--- config.mk ---
export PLATFORM = asap7
export DESIGN_NAME = imem_access_controller
export DESIGN_NICKNAME = d
export VERILOG_FILES = /design/src/rtl/imem_access_controller.sv
export SDC_FILE = /design/constraint.sdc
export NUM_CORES = 1
export LEC_CHECK = 0
export BUFFER_PORTS_ARGS = -buffer_cell BUFx2_ASAP7_75t_R
export CAP_MARGIN = 30
export CORE_ASPECT_RATIO = 0.9
export CORE_UTILIZATION = 48
export CORNER = WC
export DETAILED_ROUTE_END_ITERATION = 16
export PLACE_DENSITY = 0.79
export SKIP_CTS_REPAIR_TIMING = 1
export SYNTH_ARGS = -nofsm -noshare
export SYNTH_HDL_FRONTEND = slang
export SYNTH_SLANG_ARGS = --single-unit
--- constraint.sdc ---
# times in ps, capacitances in fF
create_clock -name clk -period 490 [get_ports clk]
set_input_delay 98 -clock clk [delete_from_list [all_inputs] [get_ports clk]]
set_output_delay 98 -clock clk [all_outputs]
set_load 0.5 [all_outputs]
--- src/rtl/imem_access_controller.sv ---
// Arbitrates fetch reads and loader writes onto a single-port instruction memory.
// Fetch takes 3 cycles and load takes 2 cycles. Loader has priority, but fetch is granted once it has starved STARVE_LIMIT times.
module imem_access_controller #(
    parameter int ADDR_W       = 16,
    parameter int DATA_W       = 32,
    parameter int DEPTH        = 2048,
    parameter int STARVE_LIMIT = 4
) (
    input  logic              clk,
    input  logic              rst_n,
    input  logic              fetch_req,
    input  logic [ADDR_W-1:0] fetch_addr,
    output logic              fetch_ready,
    output logic              fetch_valid,
    output logic [DATA_W-1:0] fetch_rdata,
    output logic              fetch_err,
    input  logic              load_req,
    input  logic [ADDR_W-1:0] load_addr,
    input  logic [DATA_W-1:0] load_wdata,
    output logic              load_ready,
    output logic              load_err,
    output logic              mem_rd,
    output logic              mem_wn,
    output logic [ADDR_W-1:0] mem_address,
    output logic [DATA_W-1:0] mem_write_data,
    input  logic [DATA_W-1:0] mem_read_data
);

    localparam int              SW         = $clog2(STARVE_LIMIT + 1);
    localparam logic [SW-1:0]   STARVE_MAX = SW'(STARVE_LIMIT);
    localparam logic [ADDR_W:0] DEPTH_W    = (ADDR_W + 1)'(DEPTH);

    typedef enum logic [1:0] {IDLE, RD_ISSUE, RD_RESP, WR_ISSUE} state_t;

    state_t            state;
    state_t            state_nxt;
    logic [SW-1:0]     starve_cnt;
    logic [ADDR_W-1:0] cap_addr;
    logic [DATA_W-1:0] cap_data;
    logic              cap_oor;
    logic              grant_fetch;
    logic              grant_load;
    logic              fetch_oor;
    logic              load_oor;

    assign fetch_oor = {1'b0, fetch_addr} >= DEPTH_W;
    assign load_oor  = {1'b0, load_addr} >= DEPTH_W;

    // The loader wins unless a waiting fetch has already been passed over STARVE_LIMIT times.
    always_comb begin
        grant_load  = 1'b0;
        grant_fetch = 1'b0;
        if (state == IDLE) begin
            if (load_req && !(fetch_req && starve_cnt == STARVE_MAX)) begin
                grant_load = 1'b1;
            end else if (fetch_req) begin
                grant_fetch = 1'b1;
            end
        end
    end

    assign fetch_ready = grant_fetch;
    assign load_ready  = grant_load;

    always_ff @(posedge clk or negedge rst_n) begin
        if (!rst_n) begin
            state <= IDLE;
        end else begin
            state <= state_nxt;
        end
    end

    always_comb begin
        state_nxt = state;
        case (state)
            IDLE: begin
                if (grant_load) begin
                    state_nxt = WR_ISSUE;
                end else if (grant_fetch) begin
                    state_nxt = RD_ISSUE;
                end
            end
            RD_ISSUE: state_nxt = RD_RESP;
            RD_RESP:  state_nxt = IDLE;
            WR_ISSUE: state_nxt = IDLE;
            default:  state_nxt = IDLE;
        endcase
    end

    always_ff @(posedge clk or negedge rst_n) begin
        if (!rst_n) begin
            starve_cnt <= '0;
            cap_addr   <= '0;
            cap_data   <= '0;
            cap_oor    <= 1'b0;
        end else if (grant_fetch) begin
            starve_cnt <= '0;
            cap_addr   <= fetch_addr;
            cap_oor    <= fetch_oor;
        end else if (grant_load) begin
            cap_addr <= load_addr;
            cap_data <= load_wdata;
            cap_oor  <= load_oor;
            if (!fetch_req) begin
                starve_cnt <= '0;
            end else if (starve_cnt != STARVE_MAX) begin
                starve_cnt <= starve_cnt + SW'(1);
            end
        end
    end

    // Outputs decode purely from state, so an asserted reset zeroes them without waiting for a clock.
    always_comb begin
        mem_rd         = 1'b0;
        mem_wn         = 1'b0;
        mem_address    = '0;
        mem_write_data = '0;
        fetch_valid    = 1'b0;
        fetch_rdata    = '0;
        fetch_err      = 1'b0;
        load_err       = 1'b0;
        case (state)
            RD_ISSUE: begin
                mem_rd      = !cap_oor;
                mem_address = cap_addr;
            end
            RD_RESP: begin
                fetch_valid = 1'b1;
                fetch_err   = cap_oor;
                fetch_rdata = cap_oor ? '0 : mem_read_data;
            end
            WR_ISSUE: begin
                mem_wn         = !cap_oor;
                load_err       = cap_oor;
                mem_address    = cap_addr;
                mem_write_data = cap_data;
            end
            default: ;
        endcase
    end

endmodule

* Word-level counts from Yosys, hierarchy flattened *
Index checks and enable logic that the tools add are counted.
W data, S select, Z words.

cells by class
  add/sub/neg operators = 1
  multiply operators = 0
  div/mod/pow operators = 0
  $lt $le $gt $ge = 2
  equal/unequal tests = 7
  shifts and indexed selects = 0
  muxes and demuxes = 25
  bitwise gates (word level) = 1
  reductions and logical operators = 10

operators with widths
  kind                    number
  $mux W32                3
  $mux W16                3
  $ge A16 B12 Y1 const B  2
  $mux W1                 12
  $mux W3                 4
  $ne A3 B3 Y1 const B    2
  $pmux W2 S3             1
  $eq A2 B2 Y1 const B    2
  $mux W2                 2
  $reduce_and A2 Y1       2
  $reduce_or A2 Y1        2
  $add A3 B1 Y3 const B   1
  $eq A3 B3 Y1 const B    1
  $ne A3 B1 Y1 const B    1
  $eq A2 B1 Y1 const B    1
  $logic_and A1 B1 Y1     2
  $logic_not A1 Y1        2
  $logic_not A2 Y1        1
  $reduce_bool A2 Y1      1
  $not A1 Y1              1

storage, ports and cells
  register bits = 54
  bits in latches = 0
  bits in writable memories = 0
  memory bits (read-only) = 0
  input bits = 100
  output and inout port bits = 87
  word-level logic and storage cells = 51
  memories = 0

* Longest topological paths before layout *
Gate-level depths: netlist (run 1).

  depth after elaboration = 9
  depth in mapped cells = 6
  mapped depth without buffers = 5

* Worst setup path before layout (run 1) *
OpenSTA, ideal clock, no wires.

  path type = reg-to-output
  start point = reg starve_cnt[0]
  end point = out load_ready
  arrival = 295.0 ps
  data required time = 392.0 ps
  slack = 97.0 ps
  stages on the path, launching flop included = 6
  path buffers = 1
  cells stage by stage = DFFASRHQNx1 > NAND2x1 > OA31x2 > NAND2x1 > BUFx3 > INVx1

between the ends
  word-level cells in the longest chain between the ends = 6

RTL lines
  item                    line  text
  start, declared         37    logic [SW-1:0] starve_cnt;
  start signal, assigned  107   starve_cnt <= starve_cnt + SW'(1);
  $eq A3 B3 Y1            54    if (load_req && !(fetch_req && starve_cnt == STARVE_MAX)) begin
  $logic_and A1 B1 Y1     54
  $logic_not A1 Y1        54
  $logic_and A1 B1 Y1     54
  $mux W1                 54
  $mux W1                 53    if (state == IDLE) begin
  end, declared           20    output logic load_ready,

No other way between the ends.

* Worst setup path in the final report (run 1) *
  start point = reg state[1]
  end point = out fetch_rdata[23]

between the ends
  word-level cells in the longest chain between the ends = 2

RTL lines
  item                    line  text
  start, declared         35    state_t state;
  start signal, assigned  69    state <= state_nxt;
  $eq A2 B2 Y1            122   case (state)
  $mux W32                122
  end, declared           15    output logic [DATA_W-1:0] fetch_rdata,

No other way between the ends.

==> flow_summary_export.csv, run 1 <==
group,metric,value,unit
status,status,"finished clean",
floorplanning,start_util,49.3,%
yosys,synthCells,365,
grt,grtUsageTotal,9.72,%
clocking,htree_levels,2,
floorplanning,dieArea,141,um2
placed_design,placed_area,63.2,um2
floorplanning,placement_rows,34,
yosys,ys_top_cells_by_area,"DFFASRHQNx1 44%, AND3x1 9.9%, AND2x2 9.4%, NOR2x1 9.4%, AO21x1 6.4%",
route,vias,4178,
route,final_antenna_net_count,0,
clocking,cts_root_buf,"BUFx2",
power_and_ir_drop,p_leak,789,nW
placed_design,place_hpwl,909,um
sta,layout_setup_ws,4.55,ps
route,drcViolationCount,0,
sta,timing.fmax,2060,MHz
power_and_ir_drop,vdd_ir_drop_max,0.00317,V
sta,setup_viol,0,
clocking,cts_buffer_depth,2,
route,firstDrtPassIters,4,
floorplanning,ios,187,
finish,diodes,0,
yosys,syn_area_per_cell,0.128,um2
setup_path,startpoint_type,"flop",
sta,rsz0062_at_grt,"true",
grt,grt_pass1_vias,3896,
finish,mostFrequentLayoutCell,"BUFx2",
sta,post-route-min-period,485,ps
yosys,yosysUniqueCellTypes,30,
setup_path,arrival,387,ps
placed_design,place_congestion,0.558,
setup_path,end_kind,"output port",
grt,grt_max_degree,36,
route,highest_layer,"M5",
clocking,clkLatencyLatePin,89,ps
setup_path,critPathKind,"flop to output port",
grt,overflow,0,
yosys,netlist_area,46.7,um2
route,wl_m3,525,um
placed_design,dpl_worst_slack,60.7,ps
route,dr_wl_m4,171,um
route,finalWirelength,1190,um
hold_path,hp-class,"input pin to asynchronous set/reset pin",
finish,final_cell_mix,"211 x BUFx2, 57 x INVx1, 54 x DFFASRHQNx1, 54 x TIEHIx1, 52 x AND3x1",
setup_path,critPathRequiredTime,392,ps
sta,drv_slew,0,
yosys,ys_seq_area_share,43.9,%
finish,post-route-cell-area,66.0,um2
yosys,synth_top_area_share,43.9,%
route,wl_m2,395,um
clocking,cts_made_buffers,5,
floorplanning,dieHeight,11.4,um
finish,area_growth,41.4,%
finish,finalNetCount,712,
sta,period_share,99.1,%
run,cap_violations,0,
sta,max_slew_margin,39.6,%
yosys,yosysTopAreaCell,"DFFASRHQNx1",
yosys,ys_ff_latch,54,
floorplanning,core,94.7,um2
power_and_ir_drop,cellPowerDensity,8180,nW/um2
clocking,clock-sinks,54,
clocking,cts_tree,"done",
sta,worst_clock_skew,10.8,ps
setup_path,path_max_fanout,16,
route,wl_per_cell,1.75,um
placed_design,io_buffers,186,
power_and_ir_drop,design_power_total,540,uW
grt,grt_pass1_wl,1790,um
route,drt-initial-drc-count,126,
floorplanning,fp.dieW,12.4,um
route,vias_per_cell,6.14,
yosys,yosys_warnings,1,
clocking,clk_pin_slew,76,ps
sta,worst_pin_slew,193,ps
sta,hold_viol_final,0,
finish,layout-drive-gt1-share,48.0,%
cells by family (layout without fill, tap and decap cells):
family | count (synthesis) | in the layout | synth area share [%]
compound gates | 58 | 58 | 14.2
buf+inv | 87 | 282 | 10.5
flops | 54 | 54 | 43.9
other cells | 1 | 54 | 0.0937
simple gates | 165 | 165 | 31.4
through the flow:
step | cells | hold slack, ps | util (%) | setup TNS (ps)
2_1_floorplan | 418 | 69.8 | - | 0
3_3_place_gp | 656 | 109 | 66.8 | 0
3_5_place_dp | 656 | 109 | 66.8 | 0
4_1_cts | 664 | 31.6 | 67.6 | -2108
5_1_grt | 681 | 30.5 | 69.7 | -295
6_report | 681 | 27.2 | 69.7 | 0
cell type report:
type                       instances  area (um2)
timing repair buffer             214        16.3
clock inverter                     2       0.190
tie                               54        2.36
multi-input combinational        223        21.4
tap                               68        1.98
inverter                          60        2.68
sequential                        54        20.5
clock buffer                       6       0.569
fill                             536        28.7
report_power, final:
part / internal, mW / switching (mW)
Combinational: 0.145 / 0.133
Sequential: 0.174 / 0.0367
Clock: 0.0172 / 0.0330
sequential cells by signal, indices dropped and copies added, names as in the netlist:
register    cells
state           2
cap_oor         1
cap_data       32
cap_addr       16
starve_cnt      3
worst paths after layout:
path	from	to	slack, ps	cells after the start
min reg2reg	state[1]	state[1]	104	1
max	state[1]	fetch_rdata[23]	5	5
max reg2reg	state[1]	cap_data[3]	60	6
max in group asynchronous	rst_n	cap_data[1]	298	2
min in group clk	load_wdata[20]	cap_data[20]	37	3
min	rst_n	cap_data[3]	27	1
worst max-delay path, cell delays in order (launching register included):
cell and delay, ps:
DFFASRHQNx1 117, INVx1 28, AND3x2 54, BUFx6f 38
AND2x2 33, BUFx2 26
synthesized netlist by cell type:
library cell,number
AND2x4,1
OA21x2,1
BUFx2,19
BUFx3,5
OAI21x1,1
AND3x2,1
NOR2x1,50
INVx2,2
OR2x2,1
INVx1,57
OA31x2,1
OR3x1,2
AO221x2,9
NAND2x2,1
OA211x2,2
AND5x1,1
TIEHIx1,1
OR4x1,1
INVx3,1
AO32x1,1
AO221x1,8
NAND2x1,3
AO31x2,1
AO21x1,34
DFFASRHQNx1,54
OR5x1,1
BUFx4f,1
BUFx6f,2
AND2x2,50
AND3x1,53
layer usage:
metal,track usage (%),up-vias
M1,-,1608
M2,21.9,2083
M3,17.8,369
M4,4.36,118
M5,4.08,0
M6,0,0
M7,0,-
Power figures use the tool's default switching activity.
==> inputs of run 2 (changes only) <==
--- a/config.mk
+++ b/config.mk
@@ -7,7 +7,7 @@
 export LEC_CHECK = 0
 export BUFFER_PORTS_ARGS = -buffer_cell BUFx2_ASAP7_75t_R
 export CAP_MARGIN = 30
-export CORE_ASPECT_RATIO = 0.9
+export CORE_ASPECT_RATIO = 0.75
 export CORE_UTILIZATION = 48
 export CORNER = WC
 export DETAILED_ROUTE_END_ITERATION = 16
==> run 2 against run 1 <==
Against the previous run: fmax rose by 1.1%; clock skew is 5.0 ps lower; register-to-register slack got worse by 13 ps; non-clock buffer count is 7 lower; critical path depth is the same; clock power up 4.4%; combinational power fell by 3%; sequential power hardly changed; hold slack improved by 18 ps; largest cell class unchanged; sequential share of layout area is 0.35 points higher; total power fell by 0.67%; die area grew 0.25%.
==> flow_summary_export.csv, run 2 (synthesis gave the netlist of run 1 again) <==
group,metric,value,unit
status,status,"finished clean",
finish,largest_reg_flops,32,
route,wl_per_cell,1.83,um
placed_design,place_hpwl,948,um
route,finalWirelength,1220,um
clocking,cts_tree,"done",
power_and_ir_drop,vdd_ir_drop_max,0.00246,V
grt,grt_pass1_wl,1870,um
clocking,clkLatencyLatePin,84,ps
grt,overflow,0,
finish,largestRegisters,"cap_data (32), cap_addr (16), starve_cnt (3)",
finish,final_cell_mix,"197 x BUFx2, 56 x INVx1, 54 x DFFASRHQNx1, 54 x TIEHIx1, 52 x AND3x1",
route,final_antenna_net_count,0,
setup_path,end_kind,"output port",
clocking,cts_buffer_depth,2,
floorplanning,dieHeight,10.5,um
run,cap_violations,0,
clocking,cts_root_buf,"BUFx4",
sta,hold_viol_final,0,
floorplanning,fp.dieW,13.4,um
sta,period_share,98.0,%
finish,fin_util,68.7,%
floorplanning,placement_rows,31,
clocking,cts_made_buffers,5,
floorplanning,ios,187,
finish,regMostFlops,"cap_data",
route,vias_per_cell,6.29,
placed_design,dp_cells,649,
sta,fin_setup_tns,0,ps
grt,grt_pass1_vias,3898,
sta,timing.fmax,2080,MHz
setup_path,arrival,382,ps
placed_design,place_congestion,0.589,
placed_design,placed_area,63.0,um2
finish,mostFrequentLayoutCell,"BUFx2",
sta,post-route-min-period,480,ps
power_and_ir_drop,cellPowerDensity,8210,nW/um2
sta,layout_setup_ws,9.71,ps
setup_path,critPathKind,"flop to output port",
sta,max_slew_margin,22.4,%
route,drcViolationCount,0,
setup_path,critPathRequiredTime,392,ps
setup_path,startpoint_type,"flop",
sta,setup_viol,0,
floorplanning,dieArea,141,um2
hold_path,hp-class,"input pin to asynchronous set/reset pin",
route,vias,4201,
power_and_ir_drop,design_power_total,536,uW
sta,worst_hold_slack,45.6,ps
setup_path,path_max_fanout,20,
placed_design,dpl_worst_slack,61.3,ps
clocking,clock-sinks,54,
grt,grt_max_degree,55,
sta,worst_pin_slew,248,ps
route,wl_m2,428,um
floorplanning,core,94.9,um2
finish,post-route-cell-area,65.2,um2
finish,stdcell_count,668,
floorplanning,start_util,49.2,%
sta,worst_clock_skew,5.77,ps
power_and_ir_drop,p_leak,777,nW
route,wl_m3,529,um
clocking,htree_levels,2,
sta,drv_slew,0,
route,firstDrtPassIters,4,
route,drt-initial-drc-count,89,
placed_design,io_buffers,186,
route,dr_wl_m4,172,um
finish,finalNetCount,705,
finish,layout-drive-gt1-share,47.5,%
clocking,clk_pin_slew,43,ps
finish,area_growth,39.8,%
grt,grtUsageTotal,10.2,%
setup_path,reg2reg_slack,47,ps
finish,diodes,0,
run 2: cell count changes in the layout (fill, tap and decap cells not counted), sizes merged:
| cell | previous run | this run |
|---|---|---|
| BUF | 220 | 213 |
run 2: worst paths after layout:
| kind | start | endpoint | depth (start not counted) |
|---|---|---|---|
| min in group clk | load_wdata[28] | cap_data[28] | 3 |
| max | state[1] | fetch_ready | 5 |
| max in group asynchronous | rst_n | cap_addr[14] | 1 |
| min reg2reg | cap_data[8] | cap_data[8] | 2 |
| max reg2reg | starve_cnt[0] | cap_data[4] | 6 |
| min | rst_n | cap_data[3] | 1 |
run 2: power by group:
group | internal [mW] | switching, mW | leakage, nW | total (mW)
sequential | 0.174 | 0.0380 | 126 | 0.212
combinational | 0.138 | 0.132 | 637 | 0.271
clock | 0.0213 | 0.0311 | 13.7 | 0.0524
total | 0.334 | 0.201 | 777 | 0.536
run 2: routing by layer:
layer / global-route usage [%] / up-vias / part of all wire, %
M1: - / 1594 / -
M2: 23.1 / 2110 / 35
M3: 18.0 / 391 / 43
M4: 4.94 / 106 / 14
M5: 4.46 / 0 / 7.7
M6: 0 / 0 / 0
M7: 0 / - / 0
run 2: critical path, stage by stage, from the launching register on:
cell and delay [ps]:
DFFASRHQNx1 122, BUFx2 47, AND3x4 56, NAND2x2 28, INVx2 14, BUFx2 29
run 2: final cells by class:
class / instances / area, um2
Fill cell: 503 / 29.7
Multi-Input combinational cell: 223 / 21.5
Sequential cell: 54 / 20.5
Timing Repair Buffer: 207 / 15.5
Inverter: 60 / 2.70
Tie cell: 54 / 2.36
Tap cell: 62 / 1.81
Clock buffer: 6 / 0.685
Clock inverter: 2 / 0.146
